[config.mk]
export PLATFORM = asap7
export DESIGN_NAME = ifu_fetch
export DESIGN_NICKNAME = d
export VERILOG_FILES = /design/src/rtl/ifu_fetch_pkg.sv /design/src/rtl/ifu_fetch.sv
export SDC_FILE = /design/constraint.sdc
export NUM_CORES = 1
export LEC_CHECK = 0
export ABC_AREA = 1
export ABC_CLOCK_PERIOD_IN_PS = 730
export BUFFER_PORTS_ARGS = -buffer_cell BUFx2_ASAP7_75t_R
export CORE_UTILIZATION = 58
export CORNER = TC
export CTS_BUF_LIST = BUFx8_ASAP7_75t_R BUFx16f_ASAP7_75t_R
export DETAILED_ROUTE_END_ITERATION = 8
export GPL_TIMING_DRIVEN = 0
export PLACE_DENSITY = 0.95
export SETUP_SLACK_MARGIN = 10.0
export SLEW_MARGIN = 20
export SYNTH_ARGS = -nofsm -noshare
export SYNTH_HDL_FRONTEND = slang
export SYNTH_SLANG_ARGS = --single-unit
[constraint.sdc]
# times in ps, capacitances in fF
create_clock -name clk -period 730 [get_ports clk]
set_input_delay 73 -clock clk [delete_from_list [all_inputs] [get_ports clk]]
set_output_delay 73 -clock clk [all_outputs]
set_load 0.5 [all_outputs]
[src/rtl/ifu_fetch_pkg.sv]
// Shared types and constants for the instruction fetch stage.
// Holds the fetch FSM encoding and default reset vector.
package ifu_fetch_pkg;

    typedef enum logic [1:0] {
        ST_REQ  = 2'd0,
        ST_WAIT = 2'd1,
        ST_HOLD = 2'd2
    } fetch_state_e;

    localparam logic [31:0] RESET_PC_DEFAULT = 32'h8000_0000;
    localparam int          INST_BYTES       = 4;

endpackage

[src/rtl/ifu_fetch.sv]
// Instruction fetch stage: one outstanding word fetch at a time,
// single-entry instruction buffer toward the decoder, redirect support.
module ifu_fetch
    import ifu_fetch_pkg::*;
#(
    parameter int unsigned     XLEN     = 32,
    parameter logic [XLEN-1:0] RESET_PC = XLEN'(RESET_PC_DEFAULT)
) (
    input  logic            clk,
    input  logic            rst,
    output logic            mem_req_valid,
    input  logic            mem_req_ready,
    output logic [XLEN-1:0] mem_req_addr,
    input  logic            mem_resp_valid,
    input  logic [XLEN-1:0] mem_resp_data,
    output logic            inst_valid,
    input  logic            inst_ready,
    output logic [XLEN-1:0] inst,
    output logic [XLEN-1:0] inst_pc,
    input  logic            redirect_valid,
    input  logic [XLEN-1:0] redirect_pc,
    output logic [31:0]     fetch_cnt
);

    fetch_state_e    state_q, state_d;
    logic [XLEN-1:0] pc_q, pc_d;
    logic            drop_q, drop_d;
    logic            inst_valid_q, inst_valid_d;
    logic [XLEN-1:0] inst_q, inst_d;
    logic [XLEN-1:0] inst_pc_q, inst_pc_d;
    logic [31:0]     fetch_cnt_q, fetch_cnt_d;
    logic [XLEN-1:0] target;
    logic            req_fire;

    // Targets are forced to word alignment; low bits are dropped.
    assign target = redirect_pc & ~XLEN'(INST_BYTES - 1);

    // Request is gated by redirect so a stale address is never accepted.
    assign mem_req_valid = (state_q == ST_REQ) & ~redirect_valid & ~rst;
    assign mem_req_addr  = pc_q;
    assign req_fire      = mem_req_valid & mem_req_ready;

    assign inst_valid = inst_valid_q;
    assign inst       = inst_q;
    assign inst_pc    = inst_pc_q;
    assign fetch_cnt  = fetch_cnt_q;

    // Next-state logic for the fetch FSM, PC, buffer and counter.
    always_comb begin
        state_d      = state_q;
        pc_d         = pc_q;
        drop_d       = drop_q;
        inst_valid_d = inst_valid_q;
        inst_d       = inst_q;
        inst_pc_d    = inst_pc_q;
        fetch_cnt_d  = fetch_cnt_q;
        if (inst_valid_q && inst_ready) begin
            fetch_cnt_d = fetch_cnt_q + 32'd1;
        end
        unique case (state_q)
            ST_REQ: begin
                if (redirect_valid) begin
                    pc_d = target;
                end else if (req_fire) begin
                    state_d = ST_WAIT;
                end
            end
            ST_WAIT: begin
                if (mem_resp_valid) begin
                    if (redirect_valid || drop_q) begin
                        drop_d  = 1'b0;
                        state_d = ST_REQ;
                        if (redirect_valid) begin
                            pc_d = target;
                        end
                    end else begin
                        inst_d       = mem_resp_data;
                        inst_pc_d    = pc_q;
                        inst_valid_d = 1'b1;
                        state_d      = ST_HOLD;
                    end
                end else if (redirect_valid) begin
                    pc_d   = target;
                    drop_d = 1'b1;
                end
            end
            ST_HOLD: begin
                if (redirect_valid) begin
                    inst_valid_d = 1'b0;
                    pc_d         = target;
                    state_d      = ST_REQ;
                end else if (inst_ready) begin
                    inst_valid_d = 1'b0;
                    pc_d         = pc_q + XLEN'(INST_BYTES);
                    state_d      = ST_REQ;
                end
            end
            default: begin
                state_d = ST_REQ;
            end
        endcase
    end

    // State registers with synchronous reset.
    always_ff @(posedge clk) begin
        if (rst) begin
            state_q      <= ST_REQ;
            pc_q         <= RESET_PC;
            drop_q       <= 1'b0;
            inst_valid_q <= 1'b0;
            inst_q       <= '0;
            inst_pc_q    <= RESET_PC;
            fetch_cnt_q  <= '0;
        end else begin
            state_q      <= state_d;
            pc_q         <= pc_d;
            drop_q       <= drop_d;
            inst_valid_q <= inst_valid_d;
            inst_q       <= inst_d;
            inst_pc_q    <= inst_pc_d;
            fetch_cnt_q  <= fetch_cnt_d;
        end
    end

endmodule
## Word level (Yosys, flattened, before mapping)

Cells that the tools add are included.
W data, S select, Z words.

| storage, ports and cells | value |
|---|---|
| bits of input ports | 70 |
| flip-flop bits (word level) | 132 |
| output and inout port bits | 130 |

| operators by class | value |
|---|---|
| equal/unequal tests | 9 |
| add/subtract/negate cells | 2 |
| multiplexer cells | 21 |
| reductions and logical operators | 11 |
| bitwise gates (word level) | 6 |

Operators with widths:

| operator | count |
|---|---|
| $mux W32 | 5 |
| $pmux W32 S3 | 1 |
| $add A32 B1 Y32 const B | 1 |
| $add A32 B3 Y32 const B | 1 |
| $mux W2 | 6 |
| $reduce_and A3 Y1 | 3 |
| $ne A2 B2 Y1 const B | 4 |
| $reduce_and A4 Y1 | 2 |
| $mux W1 | 7 |
| $ne A3 B3 Y1 const B | 2 |
| $pmux W2 S3 | 1 |
| $reduce_bool A2 Y1 | 2 |
| $and A1 B1 Y1 | 3 |
| $not A1 Y1 | 3 |
| $reduce_bool A3 Y1 | 1 |
| $eq A2 B1 Y1 const B | 1 |
| $eq A2 B2 Y1 const B | 1 |
| $logic_not A2 Y1 | 1 |
| $ne A2 B1 Y1 const B | 1 |
| $pmux W1 S2 | 1 |
| $logic_and A1 B1 Y1 | 1 |
| $logic_or A1 B1 Y1 | 1 |

## Longest topological paths before layout

Gate-level depths: netlist (run 1).

| logic depth | value |
|---|---|
| depth in word-level cells | 7 |
| depth in mapped cells | 9 |
| gate-level depth less buffers | 9 |

## Worst setup path after synthesis (run 1)

No wires, ideal clock.

| path | value |
|---|---|
| path kind | input to output |
| start | input rst |
| end | output mem_req_valid |
| required time | 657.0 ps |
| stages on the path | 5 |
| setup slack | 446.4 ps |
| arrival time | 210.6 ps |
| path buffers | 3 |
| path through | BUFx2 INVx1 BUFx2 BUFx2 AND3x1 |

| between the ends | value |
|---|---|
| word-level cells in the longest chain between the ends | 2 |

Ends and longest elaborated chain:

| item | RTL line | source |
|---|---|---|
| from (decl) | ifu_fetch.sv:10 | `input logic rst,` |
| $not A1 Y1 | ifu_fetch.sv:39 | `assign mem_req_valid = (state_q == ST_REQ) & ~redirect_valid & ~rst;` |
| $and A1 B1 Y1 | ifu_fetch.sv:39 |  |
| to (decl) | ifu_fetch.sv:11 | `output logic mem_req_valid,` |

Every way passes these cells.

## Final worst setup path (run 1)

Ends and elaborated chain as after synthesis.

==> flow_summary.toml, run 1 <==
[sta]
setup_slack_ps = 396
slew_headroom_pct = 77.5
fin_crit_sh_pct = 45.8
fin_skew_ps = 6.09
maxSlewViolCount = 0
hold_violations = 0
finalCriticalPeriod_ps = 334
rsz0062_at_grt = "no"
tns_ps = 0
worst_pin_slew_ps = 72.1
timing.fmax_mhz = 2990
setup-violations-final = 0

[detailed_routing]
wl_per_cell_um = 2.16
via_per_inst = 7.05
drtIter0Drc = 149
ant_nets = 0
dr_wl_m4_um = 418
wirelength_m2_um = 890
first_pass_iters = 4
wl_m3_mm = 1.23
num_vias = 8712
drc_errors = 0
drt_wl_total_mm = 2.67

[finish]
fillCellCount = 881
diodes = 0
syn_to_final_growth_pct = 22.8
layout-drive-gt1-share_pct = 43.1
final_nets = 1192

[synthesis]
yosys-top-cells-count = "154 x OA21x2, 143 x INVx1, 128 x DFFHQNx1, 98 x NAND2x1, 87 x NOR2x1"
syn_inst = 908
synth_top_flop_cell = "DFFHQNx1"
yosys-top-cells-area = "DFFHQNx1 35%, OA21x2 15%, NAND2x1 7.9%"
yosysTopAreaCell = "DFFHQNx1"
ys_seq_elements = 128
synth_top_area_share_pct = 34.6
syn_area_um2 = 108
yosys_warnings = 1
ys_async_sr_fraction_pct = 0
synth_most_common_cell = "OA21x2"
synth.avg_cell_area_um2 = 0.119
ys_seq_area_share_pct = 34.6
yosysUniqueCellTypes = 33

[grt]
grt_pass1_wl_mm = 4.13
grtUsageTotal_pct = 13.3
first_global_vias = 8140
grt_max_degree = 17
grt_overflow = 0

[clocking]
cts.hold.buffers_added = 0
clockRootBuffer = "BUFx8"
clk_path_buf_depth = 2
cts_made_buffers = 17
clkTransAtPathRegs_ps = 12
clkLatencyLatePin_ps = 78
cts_num_sinks = 128
postCtsSetupBuffers = 0
cts_max_level = 4
cts_tree = "built"
cts_resized = 0

[worst_hold_path]
hold_class = "primary input to flop"

[critical_path]
cp_data_required_time_ps = 657
arrival_ps = 261
cp-start-kind = "primary input"
worstSetupPathType = "primary input to output port"
cp-end-kind = "output port"
cp_max_fo = 10

[pwr]
p_total_uw = 579
ir_drop_mv = 2.49
leakage_nw = 129
powerDensity_nw_per_um2 = 4370

[placed_design]
pre_cts_ws_ps = 398
place_congestion = 0.625
port_buffers = 192
detailed_place_hpwl_mm = 2.03

[floorplanning]
die_w_um = 15.6
io_pins = 200
die_area_um2 = 245
core-area_um2 = 184
initial_core_util_pct = 58.7
fp.dieH_um = 15.6
row_count = 50

[run_status]
status = "finished, final reports clean"

[job]
max_cap_viol_count = 0
==> per-stage QoR <==
stage          instances  utilization, %  area, um^2  hold slack, ps
5_1_grt             1235            72.1         133            17.1
4_1_cts             1235            72.1         133            18.8
3_5_place_dp        1203            68.0         125            58.6
3_3_place_gp        1203            68.0         125            58.7
2_1_floorplan        911               -         108            56.5
6_report            1235            72.1         133            19.6
==> worst max-delay path: stages <==
cell and delay, ps:
BUFx2 28, INVx1 27, BUFx2 38, BUFx2 41, AND3x1 29, BUFx2 19
==> cell type report <==
class | count | area [um^2] | share of cell area (%)
Multi-Input combinational cell | 581 | 59.9 | 45.2
Timing Repair Buffer | 192 | 14.0 | 10.6
Inverter | 154 | 6.93 | 5.23
Clock inverter | 9 | 0.758 | 0.572
Tap cell | 100 | 2.92 | 2.20
Buffer | 44 | 3.76 | 2.84
Sequential cell | 128 | 37.3 | 28.2
Tie cell | 4 | 0.175 | 0.132
Clock buffer | 23 | 6.79 | 5.13
==> metal layers <==
layer | vias to the layer above | part of all wire [%] | global-route usage [%]
M1 | 3324 | - | -
M2 | 4547 | 33 | 29.9
M3 | 706 | 46 | 25.6
M4 | 133 | 16 | 4.94
M5 | 2 | 4.9 | 4.55
M6 | 0 | 0.037 | 0
M7 | - | 0 | 0
==> registers in the layout, summed over array words and instances (netlist names) <==
register	flops
mem_req_addr	30
fetch_cnt	32
state_q	2
inst_pc	30
inst_valid	1
inst	32
drop_q	1
==> worst paths after layout <==
path                                      start          endpoint  slack, ps  cells after the start
worst max register to register  mem_req_addr[2]  mem_req_addr[18]        449                      7
worst min register to register           drop_q            drop_q         59                      1
worst max-delay path                        rst     mem_req_valid        396                      6
worst min-delay path             mem_resp_valid            drop_q         20                      2
==> placed cells by master (no fill, tap or decap), types with 2 or more instances in the layout <==
cell and instances:
NOR3x1 7, INVx3 5, OA211x2 3, AND2x4 5, OR3x1 2, TIELOx1 4, BUFx8 4, AND4x1 6
BUFx3 12, INVx1 143, AOI21x1 55, NOR2x2 13, OR4x1 3, INVx2 11, AND3x1 23, INVx5 3
AND2x2 17, XOR2x2 7, AO21x1 36, BUFx16f 19, NAND2x2 7, BUFx2 220, AOI211x1 4, OAI22x1 2
NAND3x1 12, OR2x2 3, DFFHQNx1 128, NAND2x1 98, BUFx6f 2, OA21x2 154, OAI21x1 35, NOR2x1 87
==> report_power, final <==
group	switching [mW]	internal [mW]
Sequential	0.00505	0.217
Combinational	0.0271	0.0247
Clock	0.105	0.201
==> logic make-up after synthesis <==
logic type	synth area share, %
AOI/OAI and AO/OA	28.6
and+or+nand+nor	25.8
buffers and inverters	9.90
DFF	34.6
xor gates and xnor gates	1.04
other	0.0405
(Power assumes the default switching activity.)
==> run 2, diff against run 1 <==
- ABC_CLOCK_PERIOD_IN_PS: 730 -> 338
- CORE_UTILIZATION: 58 -> 55
- PLACE_DENSITY: 0.95 -> 0.93
- clock period: 730 -> 338 ps (I/O delays scaled with it)
==> flow_summary.toml, run 2 (same netlist as run 1, synthesis figures left out) <==
[floorplanning]
row_count = 51
io_pins = 200
die_w_um = 16.0
initial_core_util_pct = 56.3
die_area_um2 = 256
core-area_um2 = 192
fp.dieH_um = 16.0

[sta]
timing.fmax_mhz = 3550
setup-violations-final = 0
slew_headroom_pct = 77.3
holdWs_ps = 1.10
tns_ps = 0
rsz0062_at_grt = "no"
worst_pin_slew_ps = 72.6
maxSlewViolCount = 0
fin_crit_sh_pct = 83.4
fin_skew_ps = 7.28
hold_violations = 0
finalCriticalPeriod_ps = 282

[critical_path]
cp_data_required_time_ps = 398
cpPeakStageDelay_ps = 72
cpMostUsedCell = "NOR2x2"
critPathSlowestCell = "DFFHQNx1"
crit_path_end = "mem_req_addr[18]"
cp-start-kind = "flop"
rr_startpoint = "mem_req_addr[2]"
worstSetupPathType = "flop to flop"
r2r_setup_slack_ps = 56
cp_max_fo = 7
path_cells = "NOR2x2 -> NAND2x2 -> NOR2x2 -> AND2x4 -> XOR2x2 -> OAI21x1 -> AOI21x1"
arrival_ps = 342
cp-end-kind = "flop"
ff2ff_path_depth = 7
reg2reg_to = "mem_req_addr[18]"
cp-startpoint = "mem_req_addr[2]"

[finish]
fillCellCount = 883
final_common_cell = "BUFx2"
layout.cells.most_common_list = "302 x BUFx2, 154 x OA21x2, 143 x INVx1"
layout-drive-gt1-share_pct = 46.9
diodes = 0
final_nets = 1274
final_cell_area_um2 = 139
syn_to_final_growth_pct = 28.6

[placed_design]
detailed_place_hpwl_mm = 2.03
place_congestion = 0.609
postPlaceCellArea_um2 = 125
port_buffers = 192

[clocking]
clkLatencyLatePin_ps = 79
clkTransAtPathRegs_ps = 13
cts_made_buffers = 17
cts_resized = 0
cts.hold.buffers_added = 81
clk_path_buf_depth = 2
cts_tree = "built"
cts_max_level = 4
clockRootBuffer = "BUFx8"
cts_num_sinks = 128
postCtsSetupBuffers = 0

[detailed_routing]
drc_errors = 0
wl_per_cell_um = 2.10
via_per_inst = 6.99
first_pass_iters = 4
drt_wl_total_mm = 2.76
ant_nets = 0
drtIter0Drc = 146
num_vias = 9220

[pwr]
leakage_nw = 135
ir_drop_mv = 4.76
powerDensity_nw_per_um2 = 9200

[grt]
grt_pass1_wl_mm = 4.34
grt_overflow = 0
grtUsageTotal_pct = 13.1
grt_max_degree = 17
first_global_vias = 8559

[job]
max_cap_viol_count = 0

[worst_hold_path]
min_path_cells = 4
hold_class = "primary input to flop"

[run_status]
status = "finished, final reports clean"
## run 2: cell count changes in the layout (fill, tap and decap cells not counted)
| cell | before | now |
|---|---|---|
| BUFx16f | 19 | 20 |
| BUFx2 | 220 | 302 |
| BUFx8 | 4 | 1 |
| CKINVDCx5p33 | 0 | 1 |
| INVx3 | 5 | 4 |
| INVx5 | 3 | 4 |
| INVx6 | 1 | 2 |
## run 2: critical path, delay by kind of cell (launching register included)
kind	cells	cell delay, ps
flip-flops	1	72
AND/OR/NAND/NOR	4	133
AO/OA/AOI/OAI	2	24
XOR/XNOR	1	33
## run 2: worst min path at each step
stage / from / to / slack [ps]
after floorplan: mem_resp_valid / drop_q / 38
after global placement: drop_q / drop_q / 59
after detailed placement: mem_resp_valid / drop_q / 60
after CTS: mem_resp_data[31] / inst[31] / 0.7
after global routing: redirect_pc[21] / mem_req_addr[21] / 0.2
final: redirect_pc[2] / mem_req_addr[2] / 1
## run 2: through the flow
step	setup WS, ps	utilization [%]	power [mW]	std cells
6_report	56.1	72.4	1.28	1319
2_1_floorplan	78.0	-	0.562	911
3_3_place_gp	64.5	65.2	0.600	1205
4_1_cts	60.5	72.3	1.28	1318
5_1_grt	48.9	72.4	1.30	1319
3_5_place_dp	59.6	65.2	0.601	1205
## run 2: power breakdown
part / internal [mW] / total (mW) / switching, mW
clock: 0.430 / 0.670 / 0.240
sequential: 0.467 / 0.478 / 0.0109
combinational: 0.0652 / 0.129 / 0.0635
## run 2: final cells by class
class                           instances  area, um^2  area share, %
Buffer                                 44        3.76           2.71
Clock buffer                           21        6.59           4.75
Clock inverter                         11        1.22          0.882
Inverter                              154        6.93           4.99
Multi-Input combinational cell        581        59.9           43.1
Sequential cell                       128        37.3           26.9
Tap cell                              102        2.97           2.14
Tie cell                                4       0.175          0.126
Timing Repair Buffer                  274        20.0           14.4
## run 2: layer usage
metal | share of wire [%] | vias to the layer above | routed length (um) | global-route usage [%]
M1 | - | 3488 | - | -
M2 | 35 | 4856 | 963 | 30.0
M3 | 48 | 736 | 1320 | 25.9
M4 | 13 | 140 | 368 | 3.83
M5 | 4.2 | 0 | 117 | 3.89
M6 | 0 | 0 | 0 | 0
M7 | 0 | - | 0 | 0
==> run 3, diff against run 2 <==
- ABC_CLOCK_PERIOD_IN_PS: 338 -> 230
- CORE_UTILIZATION: 55 -> 50
- PLACE_DENSITY: 0.93 -> 0.9
- clock period: 338 -> 230 ps (I/O delays scaled with it)
==> flow_summary.toml, run 3 (same netlist as run 1, synthesis figures left out) <==
[run_status]
status = "complete, but fails checks"
violations = "setup timing"

[sta]
holdWs_ps = 2.55
fin_skew_ps = 6.54
finalCriticalPeriod_ps = 256
maxSlewViolCount = 0
hold_violations = 0
slew_headroom_pct = 77.3
fin_crit_sh_pct = 111
setup-violations-final = 117
timing.fmax_mhz = 3910
worst_pin_slew_ps = 72.7
rsz0062_at_grt = "yes"
tns_ps = -1885
setup_slack_ps = -25.7

[floorplanning]
core-area_um2 = 213
fp.dieH_um = 16.7
row_count = 54
die_w_um = 16.7
die_area_um2 = 279
io_pins = 200
initial_core_util_pct = 50.6

[grt]
first_global_vias = 9305
grt_max_degree = 17
grt_overflow = 0
grt_pass1_wl_mm = 4.72
grtUsageTotal_pct = 13.2

[worst_hold_path]
hold_class = "primary input to flop"

[detailed_routing]
wl_m3_mm = 1.76
drtIter0Drc = 120
dr_wl_m4_um = 389
wirelength_m2_mm = 1.03
drc_errors = 0
via_per_inst = 6.80
first_pass_iters = 3
num_vias = 9952
ant_nets = 0
wl_per_cell_um = 2.24
drt_wl_total_mm = 3.28

[job]
max_cap_viol_count = 0

[clocking]
clockRootBuffer = "BUFx8"
cts_tree = "built"
cts_max_level = 4
clk_path_buf_depth = 2
clkTransAtPathRegs_ps = 14
clkLatencyLatePin_ps = 78
cts_made_buffers = 17
cts_num_sinks = 128

[pwr]
leakage_nw = 177
ir_drop_mv = 5.02
powerDensity_nw_per_um2 = 12000

[critical_path]
cp-end-kind = "flop"
worstSetupPathType = "flop to flop"
arrival_ps = 318
cp-start-kind = "flop"
cp_max_fo = 10
cp_data_required_time_ps = 292

[finish]
finalCoreUtilization_pct = 74.3
diodes = 0
layout-drive-gt1-share_pct = 58.2
multi_input_area_um2 = 61.8
final_common_cell = "BUFx2"
fillCellCount = 882
final_nets = 1413
layout.cells.most_common_list = "292 x BUFx2, 154 x OA21x2, 122 x DFFHQNx1"
seq_area_um2 = 37.4
syn_to_final_growth_pct = 46.9

[placed_design]
pre_cts_ws_ps = -45.8
port_buffers = 192
place_congestion = 0.564
detailed_place_hpwl_mm = 2.03
==> run 3: changes by cell type in the layout (fill, tap and decap cells not counted), moves of 11 or more <==
cell,before,now
BUFx12f,1,13
BUFx3,12,121
NOR2x2,13,24
NOR2x1,87,76
INVx2,11,41
BUFx6f,2,30
INVx1,143,96
==> run 3: final timing paths <==
check | slack, ps | cells after the start | startpoint | to
worst max-delay path | -26 | 7 | state_q[1] | inst[6]
worst min-delay path | 3 | 4 | mem_resp_data[19] | inst[19]
worst max register to register | -26 | 7 | state_q[1] | inst[6]
worst min register to register | 66 | 1 | fetch_cnt[9] | fetch_cnt[9]
==> run 3: cell type report <==
type | instances | area share (%)
Inverter | 154 | 5.00
Timing Repair Buffer | 413 | 21.4
Buffer | 44 | 3.65
Clock buffer | 19 | 3.75
Tap cell | 108 | 1.99
Tie cell | 4 | 0.110
Multi-Input combinational cell | 581 | 39.0
Sequential cell | 128 | 23.6
Clock inverter | 13 | 1.51
==> run 3: timing repair <==
item | 4_1_cts | 5_1_grt
gates cloned | 7 | 0
hold endpoints to repair | 69 | 0
setup buffers | 73 | 44
resized for setup | 103 | 58
pin swaps | 55 | 43
setup endpoints to repair | 145 | 159
hold buffers | 102 | 0
==> run 3: power breakdown <==
group	switching (mW)	total, mW	internal, mW
clock	0.377	0.960	0.584
combinational	0.108	0.234	0.126
sequential	0.0156	0.702	0.687
==> run 3: through the flow <==
step           total power, mW  cell area, um^2  std cells
5_1_grt                   1.93              159       1464
3_3_place_gp             0.883              127       1211
3_5_place_dp             0.885              127       1211
2_1_floorplan            0.829              110        911
6_report                  1.90              159       1464
4_1_cts                   1.87              154       1425
==> run 3: worst max-delay path: stages, from the launching register on <==
cell      delay [ps]
DFFHQNx1          61
INVx2             18
NOR2x2            14
AND4x2            45
BUFx12f           27
BUFx12f           24
OA21x2            21
OA21x2            23
==> run 3: per-layer routing <==
layer / part of all wire [%] / up-vias / GRT usage [%]
M7: 0 / - / 0
M6: 0 / 0 / 0
M5: 3.0 / 0 / 3.54
M4: 12 / 116 / 3.04
M3: 54 / 805 / 29.3
M2: 31 / 5267 / 27.8
M1: - / 3764 / -
